[src/rtl/usb_fs_in_ep.sv]
// Single-packet IN endpoint buffer: collects one packet, replays it per IN token until ACKed, handles DATA0/1, NAK and STALL.
// Latency: put readable on tx_data the next cycle; commit reaches READY one cycle after the commit event; acked pulses one cycle after ACK.
// Backpressure: in_ep_data_free drops once the packet is committed or full, and returns after the host ACKs it; puts while low are dropped.
module usb_fs_in_ep #(
  parameter int MAX_PKT = 32
) (
  input  logic       clk,
  input  logic       reset_n,
  input  logic       in_ep_req,
  output logic       in_ep_grant,
  output logic       in_ep_data_free,
  input  logic       in_ep_data_put,
  input  logic [7:0] in_ep_data,
  input  logic       in_ep_data_done,
  input  logic       in_ep_stall,
  output logic       in_ep_acked,
  input  logic       setup_token_received,
  input  logic       in_xfr_start,
  input  logic       in_xfr_ack,
  output logic       tx_pkt_nak,
  output logic       tx_pkt_stall,
  output logic       tx_data_toggle,
  output logic       tx_data_avail,
  input  logic       tx_data_get,
  output logic [7:0] tx_data
);

  localparam int AW = $clog2(MAX_PKT + 1);
  localparam int IW = $clog2(MAX_PKT);
  localparam logic [AW-1:0] PKT_LEN = AW'(MAX_PKT);
  localparam logic [AW-1:0] PKT_LAST = AW'(MAX_PKT - 1);

  typedef enum logic [1:0] {FILL, READY, SENDING} state_t;

  state_t        state;
  logic [AW-1:0] wr_ptr;
  logic [AW-1:0] rd_ptr;
  logic          stall;
  logic          toggle;
  logic          done_pending;
  logic          acked;
  logic [7:0]    mem [MAX_PKT];
  logic          put_ok;
  logic          put_wr;

  assign in_ep_grant     = in_ep_req;
  assign in_ep_data_free = (state == FILL) && (wr_ptr < PKT_LEN) && !stall;
  assign put_ok          = in_ep_data_put && in_ep_data_free;
  // A put landing together with a setup or stall belongs to the flushed packet.
  assign put_wr          = put_ok && !setup_token_received && !in_ep_stall;

  assign tx_pkt_nak      = !stall && (state == FILL);
  assign tx_pkt_stall    = stall;
  assign tx_data_toggle  = toggle;
  assign tx_data_avail   = (state == SENDING) && (rd_ptr < wr_ptr);
  assign tx_data         = (rd_ptr < PKT_LEN) ? mem[rd_ptr[IW-1:0]] : 8'h00;
  assign in_ep_acked     = acked;

  // Packet storage; contents are don't-care until written, so no reset.
  always_ff @(posedge clk) begin
    if (put_wr) mem[wr_ptr[IW-1:0]] <= in_ep_data;
  end

  // Endpoint state machine: setup > stall > ack > start > done/put.
  always_ff @(posedge clk or negedge reset_n) begin
    if (!reset_n) begin
      state        <= FILL;
      wr_ptr       <= '0;
      rd_ptr       <= '0;
      stall        <= 1'b0;
      toggle       <= 1'b0;
      done_pending <= 1'b0;
      acked        <= 1'b0;
    end else begin
      acked <= 1'b0;
      if (setup_token_received) begin
        stall        <= 1'b0;
        done_pending <= 1'b0;
        toggle       <= 1'b1;
        wr_ptr       <= '0;
        rd_ptr       <= '0;
        state        <= FILL;
      end else if (in_ep_stall) begin
        stall        <= 1'b1;
        done_pending <= 1'b0;
        wr_ptr       <= '0;
        rd_ptr       <= '0;
        state        <= FILL;
      end else begin
        case (state)
          FILL: begin
            if (put_ok) wr_ptr <= wr_ptr + 1'b1;
            // Explicit done, a deferred done (trailing ZLP) or the last free slot commits.
            if (!stall && (in_ep_data_done || done_pending ||
                           (put_ok && wr_ptr == PKT_LAST))) begin
              state        <= READY;
              done_pending <= 1'b0;
            end
          end
          READY: begin
            if (in_xfr_start) begin
              state  <= SENDING;
              rd_ptr <= '0;
            end
            if (in_ep_data_done) done_pending <= 1'b1;
          end
          SENDING: begin
            if (in_xfr_ack) begin
              toggle <= ~toggle;
              wr_ptr <= '0;
              acked  <= 1'b1;
              state  <= FILL;
            end else if (in_xfr_start) begin
              // Host retried: replay the same bytes under the same PID.
              rd_ptr <= '0;
            end else if (tx_data_avail && tx_data_get) begin
              rd_ptr <= rd_ptr + 1'b1;
            end
            if (in_ep_data_done) done_pending <= 1'b1;
          end
          default: state <= FILL;
        endcase
      end
    end
  end

endmodule
[config.mk]
export PLATFORM = asap7
export DESIGN_NAME = usb_fs_in_ep
export DESIGN_NICKNAME = d
export VERILOG_FILES = /design/src/rtl/usb_fs_in_ep.sv
export SDC_FILE = /design/constraint.sdc
export NUM_CORES = 1
export LEC_CHECK = 0
export ABC_AREA = 1
export BUFFER_PORTS_ARGS = -buffer_cell BUFx2_ASAP7_75t_R
export CAP_MARGIN = 30
export CORE_MARGIN = 1.5
export CORE_UTILIZATION = 30
export CORNER = BC
export CTS_CLUSTER_SIZE = 8
export DETAILED_ROUTE_END_ITERATION = 6
export PLACE_DENSITY_LB_ADDON = 0.08
export SLEW_MARGIN = 20
export SYNTH_ARGS = -nofsm -noshare
export SYNTH_HDL_FRONTEND = slang
export SYNTH_SLANG_ARGS = --single-unit
[constraint.sdc]
# times in ps, capacitances in fF
create_clock -name clk -period 290 [get_ports clk]
set_input_delay 29 -clock clk [delete_from_list [all_inputs] [get_ports clk]]
set_output_delay 29 -clock clk [all_outputs]
set_load 1 [all_outputs]
Word level (Yosys, flattened, before mapping) --
Memories as Yosys holds them, arrays and structs flattened. Cells that the tools add are included.
Storage, ports and cells: flip-flop bits (word level) 18, memory bits (writable) 256, input port bits 18, output and inout port bits 15, logic and storage cells 89, memories kept 1
Memories:
- mem | depth 32, bits a word 8, read ports 1, clocked after memory_dff 0, write ports 1, line 42 | logic [7:0] mem [MAX_PKT];
Operators by class: add/subtract/negate cells 2, $lt $le $gt $ge 3, eq/ne operators 11, muxes and demuxes 36, bitwise logic cells 1, reductions and logical operators 28
Operators with widths (count):
- $mux W6 | 10
- $pmux W6 S2 | 2
- $mux W1 | 16
- $ne A4 B4 Y1 const B | 4
- $add A6 B1 Y6 const B | 2
- $lt A6 B6 Y1 const B | 2
- $reduce_and A3 Y1 | 4
- $reduce_bool A4 Y1 | 3
- $logic_and A1 B1 Y1 | 10
- $mux W2 | 5
- $mux W8 | 1
- $eq A6 B5 Y1 const B | 1
- $lt A6 B6 Y1 | 1
- $pmux W2 S3 | 1
- $reduce_bool A2 Y1 | 3
- $ne A5 B4 Y1 const B | 1
- $ne A4 B1 Y1 const B | 1
- $ne A4 B3 Y1 const B | 1
- $reduce_and A4 Y1 | 1
- $logic_not A1 Y1 | 3
- $eq A2 B1 Y1 const B | 1
- $eq A2 B2 Y1 const B | 1
- $logic_not A2 Y1 | 1
- $logic_or A1 B1 Y1 | 2
- 4 further kinds | 4

Depth between registers and ports, before layout --
Gate-level depths: netlist of run 1.
word-level depth 11, depth in mapped cells 10, mapped depth without buffers 9

Least setup slack after synthesis of run 1 --
No wires, ideal clock.
path type flip-flop to output port, start point register rd_ptr[1], end point output port tx_data[0], arrival time 202.5 ps, data required time 261.0 ps, setup slack 58.5 ps, cell stages (with the launch flop) 11, path buffers 3, cell sequence DFFASRHQNx1 > BUFx3 > INVx1 > NAND2x1 > BUFx2 > BUFx2 > OAI21x1 > AOI221x1 > OAI21x1 > OAI21x1 > NOR2x1
On the way: cells in the longest elaborated chain, start to end 2, elaborated cells between the ends (all ways) 3, classes of those cells order compare (1); mux (1); memory (1)
RTL lines:
- start, declared | line 37 | logic [AW-1:0] rd_ptr;
- start signal, assigned | line 117 | rd_ptr <= rd_ptr + 1'b1;
- $mem_v2 Z32 W8 / $lt A6 B6 Y1 (equally long branches)
- $mux W8 (*) | line 56 | assign tx_data = (rd_ptr < PKT_LEN) ? mem[rd_ptr[IW-1:0]] : 8'h00;
- end, declared | line 25 | output logic [7:0] tx_data
Mark *: on every way between the ends. The rest lies on a longest branch, timed or not.

Worst setup path after layout of run 1 --
start point register rd_ptr[0], end point output port tx_data[4]
The elaborated chain is that of the path after synthesis.

==> results of run 1 <==
==> repair_timing <==
item / CTS / global route
resized for setup: 46 / 10
endpoints found under the hold margin: 64 / 0
setup buffers: 14 / 3
gates cloned: 4 / 1
pin swaps: 17 / 16
hold buffers: 44 / 0
setup endpoints to repair: 9 / 8
==> registers in the layout (all words and copies together), names as in the netlist <==
name / flops
mem: 256
rd_ptr: 6
wr_ptr: 6
state: 2
done_pending: 1
in_ep_acked: 1
tx_data_toggle: 1
tx_pkt_stall: 1
==> cells by family after synthesis <==
group / after synthesis
compound gates: 702
xor+xnor: 10
buf+inv: 283
flops: 274
other cells: 1
simple gates: 435
==> layout make-up <==
class	count	area, sq um
clock inverters	2	0.4811
flip-flops and latches	274	81.47
well taps	246	7.173
tie cells	18	0.7873
clock buffers	47	13.11
repair buffers	185	18.46
repair inverters	1	0.08748
inverters	126	5.730
multi-input cells	1147	116.4
fillers	3424	465.0
==> power by group <==
group / internal [mW] / switching (mW) / leakage [nW]
combinational: 0.195 / 0.253 / 125
clock: 1.27 / 0.674 / 13.3
sequential: 1.52 / 0.0382 / 36.8
total: 2.98 / 0.965 / 175
==> per-layer routing <==
metal / global-route usage [%] / vias to the layer above / routed length, microns
M7: 0 / - / 0
M6: 0 / 0 / 0
M5: 1.364 / 0 / 112
M4: 1.555 / 94 / 322
M3: 16.59 / 530 / 3017
M2: 20.66 / 9058 / 2795
M1: - / 5879 / -
==> critical path: cells and delay by family, from the launching register on <==
| family | cells | cell delay (ps) |
|---|---|---|
| buffers and inverters | 4 | 80 |
| AO/OA/AOI/OAI | 3 | 45 |
| AND/OR/NAND/NOR | 3 | 48 |
| flip-flops | 1 | 41 |
==> synthesized netlist by cell type, types with 6 or more instances <==
cell type	instances
OA21x2	117
NAND3x1	7
AOI21x1	52
BUFx3	16
NOR2x1	105
NAND2x1	195
OR2x2	11
OAI21x1	291
OR4x1	68
BUFx2	124
AO21x1	233
AND2x2	7
AND3x1	24
DFFHQNx1	256
DFFASRHQNx1	18
INVx1	124
NAND2x2	14
XOR2x2	6
BUFx6f	10
==> worst max path at each step <==
stage,slack [ps],endpoint,start,depth (start not counted)
detailed placement,14,tx_data[3],rd_ptr[0]$_DFFE_PN0P_,11
floorplan,59,tx_data[0],rd_ptr[1]$_DFFE_PN0P_,10
CTS,-32,tx_data[0],rd_ptr[0]$_DFFE_PN0P_,10
global route,-45,tx_data[3],rd_ptr[0]$_DFFE_PN0P_,12
finish,-34,tx_data[4],rd_ptr[0]$_DFFE_PN0P_,10
global placement,11,tx_data[3],rd_ptr[0]$_DFFE_PN0P_,11
==> run metrics, run 1 <==
Pleak 175.3 nW; DP Worst Slack 13.80 ps; Sum Neg Setup Slack -243.8 ps; status finished, violations left; post-DR wirelength/cell 3.053 microns; initial core utilization 30.47%; Cell variety after synth 31; die height 29.83 microns; reg2reg path depth 9; Synth Warn # 1; maximum fanout along the worst path 13; simple-gate area share of the yosys netlist 18.83%; Worst Min Path Start in_xfr_ack; post-synthesis compound-gate area fraction 34.24%; detailed-route via count 15561; Final WS setup -33.86 ps; number of global-route vias before repair 13875; placed instance count 1931; adder-cell area share of the yosys netlist 0%; Clk Latency, worst-skew pair 71 ps; crit path cell chain BUFx6f -> BUFx12f -> BUFx4 -> AO21x1 -> AO21x1 -> AND3x1 -> NOR2x1 -> OAI21x1 -> NOR2x1 -> BUFx3; crit-path max cell delay 41 ps; failing checks negative setup slack; largest area contributor in the netlist DFFHQNx1; synthesis-stage register bit count 274; worst r2r src state[0]$_DFFE_PN0P_; Least-Margin Pin Slew 177.2 ps; I/O pin cnt 33; utilization after layout 34.39%; VDD IR max 6.053 mV; core area 708.7 sq um; GP Congestion 0.5561; Die ar. 889.8 sq um; Port Buf Inserts 30; arrival time worst endpoint 295 ps; end of the worst register-to-register path mem[21][5]$_DFFE_PP_; number of diodes 0; all-layer global routing usage 8.273%; Final Non-Filler Cells 2046; Post-synth ARST share 6.569%; Routed Antenna Nets 0; DPL Wire Length 4024 microns; WHS 5.534 ps; DP Area 222.7 sq um; Synth area leaders DFFHQNx1 35%, OAI21x1 16%, AO21x1 9.4%, NAND2x1 7.9%, OA21x2 5.5%; cells after synthesis 1705; Critical Path Source Type register; 1st-iter DRT viols 167; commonest non-fill, non-tap cell in the layout OAI21x1; skew final 7.136 ps; fin area 243.7 sq um; Reg clk slew, reported paths 8 ps; cts bufs inserted 40; total power 3.946 mW; total wire length 6246 microns; ratio of final minimum period to clock period 111.7%; RSZ-0062 raised after global routing yes; Final Critical Period 323.9 ps; R2R Setup Slk 18 ps; final setup fails 8; Max Cap Violations 0; Yosys top cell area share 34.57%; mean number of vias per cell 7.606; XOR/XNOR Fraction of Synth Area 0.7427%; clock sinks 274; max-slew violations 0; TritonCTS clock tree built; root buffer cell BUFx8; share of cells above drive strength 1 22.61%; Rows 98; Hold Vio Cnt, Final 0; Worst Hold Class primary input to register; syn_area_per_cell 0.1267 sq um; Worst EP required 261 ps; Rel. slew slack 44.63%; Syn Std Cell Area 215.9 sq um; CP Capture Type output port; commonest cells after routing, fill and taps aside 291 x OAI21x1, 256 x DFFHQNx1, 233 x AO21x1; ys flop type DFFHQNx1; Final nets 1811; htree depth 2; global-route wire length before repair 8991 microns; Worst path slowest cell DFFASRHQNx1; Hold Path Stages 5; WS Path Type register to output port; Min-Delay Endpoint in_ep_acked$_DFF_PN0_; TritonRoute pass-1 iters 3; global route overflow 0; Seq/Total Area, Yosys 37.73%; Fmax 3088 MHz; post-route DRC violation count 0; P&R area growth vs syn 12.87%; largest net degree at the start of global routing 65; Clock Tree Buf Depth 3; Die X 29.83 microns; main combinational cell family by area after synthesis compound AO/OA/AOI/OAI gates; PD cells 16190 nW/um^2
(Power assumes the default switching activity.)
==> run 2: changes to the inputs <==
Settings changed: SKIP_LAST_GASP from default to 1.
==> run metrics, run 2 (same netlist as run 1, synthesis figures left out) <==
global-route wire length before repair 8992 microns (was 8991 microns); post-DR wirelength/cell 3.060 microns (was 3.053 microns); Port Buf Inserts 30 (unchanged); switching part of the total 24.50% (was 24.46%); WHS 5.746 ps (was 5.534 ps); Worst EP required 261 ps (about the same); die height 29.83 microns (unchanged); htree depth 2 (unchanged); number of global-route vias before repair 13876 (was 13875); 1st-iter DRT viols 184 (was 167); RSZ-0062 raised after global routing yes (unchanged); Least-Margin Pin Slew 178.8 ps (was 177.2 ps); Die X 29.83 microns (unchanged); I/O pin cnt 33 (unchanged); ratio of final minimum period to clock period 111.8% (was 111.7%); Rows 98 (unchanged); cts bufs inserted 40 (unchanged); Fmax 3085 MHz (was 3088 MHz); max-slew violations 0 (unchanged); Comb pwr share 11.3% (was 11.4%); maximum fanout along the worst path 13 (unchanged); detailed-route via count 15573 (was 15561); root buffer cell BUFx8 (unchanged); Max Cap Violations 0 (unchanged); mean number of vias per cell 7.600 (was 7.606); final setup fails 8 (unchanged); Final nets 1814 (was 1811); all-layer global routing usage 8.273% (unchanged); total wire length 6270 microns (was 6246 microns); Pleak 175.4 nW (was 175.3 nW); commonest cells after routing, fill and taps aside 291 x OAI21x1, 256 x DFFHQNx1, 233 x AO21x1 (unchanged); global route overflow 0 (unchanged); Hold Vio Cnt, Final 0 (unchanged); initial core utilization 30.47% (unchanged); Clock Tree Buf Depth 3 (unchanged); clock sinks 274 (unchanged); Worst Hold Class primary input to register (unchanged); post-route DRC violation count 0 (unchanged); PD cells 16170 nW/um^2 (was 16190 nW/um^2); share of cells above drive strength 1 22.68% (was 22.61%); number of diodes 0 (unchanged); P&R area growth vs syn 12.99% (was 12.87%); fin area 244.0 sq um (was 243.7 sq um); CP Capture Type output port (unchanged); DPL Wire Length 4024 microns (unchanged); max FFs per register 256 (unchanged); Die ar. 889.8 sq um (unchanged); core area 708.7 sq um (unchanged); TritonCTS clock tree built (unchanged); DP Area 222.7 sq um (unchanged); TritonRoute pass-1 iters 4 (was 3); Routed Antenna Nets 0 (unchanged); WS Path Type register to output port (unchanged); arrival time worst endpoint 295 ps (about the same); GP Congestion 0.5561 (unchanged); largest net degree at the start of global routing 65 (unchanged); Final Critical Period 324.1 ps (was 323.9 ps); failing checks negative setup slack (unchanged); commonest non-fill, non-tap cell in the layout OAI21x1 (unchanged); skew final 6.873 ps (was 7.136 ps); Reg clk slew, reported paths 8 ps (about the same); Critical Path Source Type register (unchanged); sequential power share 39.5% (about the same); Final WS setup -34.11 ps (was -33.86 ps); internal power 2.978 mW (was 2.980 mW); status finished, violations left (unchanged); sw power 966.5 uW (was 965.1 uW); Rel. slew slack 44.14% (was 44.63%); Clk pwr share 49.2% (about the same); VDD IR max 6.053 mV (about the same); Clk Latency, worst-skew pair 71 ps (about the same)
[run 2: through the flow]
stage                     util (%)  std cells  worst slack (ps)  setup TNS (ps)  total power, mW
after floorplan                  -       1722             58.50               0            1.932
after global placement       31.42       1931             10.58               0            2.022
after detailed placement     31.42       1931             13.80               0            2.022
after CTS                    34.27       2042            -32.72          -246.7            3.972
after global routing         34.43       2049            -45.54          -343.4            4.051
final                        34.43       2049            -34.11          -244.6            3.944
[run 2: worst max-delay path: stages (launching register included)]
cell and delay (ps):
DFFASRHQNx1 41, BUFx6f 16, BUFx12f 18, BUFx4 30, AO21x1 18, AO21x1 12
AND3x1 21, NOR2x1 12, OAI21x1 14, NOR2x1 14, BUFx2 18
[run 2: power by group through the flow]
stage	registers (mW)	clock network [mW]	logic, mW
finish	1.56	1.94	0.446
global route	1.56	2.03	0.469
CTS	1.56	1.97	0.448
detailed placement	1.59	0	0.432
global placement	1.59	0	0.432
floorplan	1.58	0	0.349
[run 2: layout make-up]
class / count / area, sq um
fill: 3428 / 464.7
clock inverter: 2 / 0.4811
tie: 18 / 0.7873
timing repair buffer: 188 / 18.59
clock buffer: 47 / 13.11
timing repair inverter: 1 / 0.1021
multi-input combinational: 1147 / 116.4
sequential: 274 / 81.47
tap: 246 / 7.173
inverter: 126 / 5.905
[run 2: metal layers]
metal,routed length (microns),share of wire [%],vias to the layer above,track usage (%)
M1,-,-,5885,-
M2,2798,45,9068,20.66
M3,3035,48,529,16.59
M4,326,5.2,91,1.555
M5,110,1.8,0,1.364
M6,0,0,0,0
M7,0,0,-,0
[run 2: worst paths after layout]
path                                          startpoint                    endpoint  slack [ps]  depth (start not counted)
worst max-delay path               rd_ptr[0]$_DFFE_PN0P_                  tx_data[4]         -34                         10
worst min-delay path                          in_xfr_ack       in_ep_acked$_DFF_PN0_           6                          5
worst max register to register      state[0]$_DFFE_PN0P_        mem[21][5]$_DFFE_PP_          18                          9
worst min register to register  done_pending$_DFFE_PN0P_    done_pending$_DFFE_PN0P_          41                          1
max in group asynchronous                        reset_n       rd_ptr[1]$_DFFE_PN0P_         254                          5
min in group asynchronous                        reset_n  tx_data_toggle$_DFFE_PN0P_          13                          5
[run 2: timing repair]
| action | 4_1_cts | 5_1_grt |
|---|---|---|
| gates resized for setup | 42 | 8 |
| endpoints found under the hold margin | 64 | 0 |
| cloned | 4 | 2 |
| setup endpoints to repair | 9 | 8 |
| pin swaps | 16 | 10 |
| hold buffers | 44 | 0 |
| setup buffers | 14 | 5 |
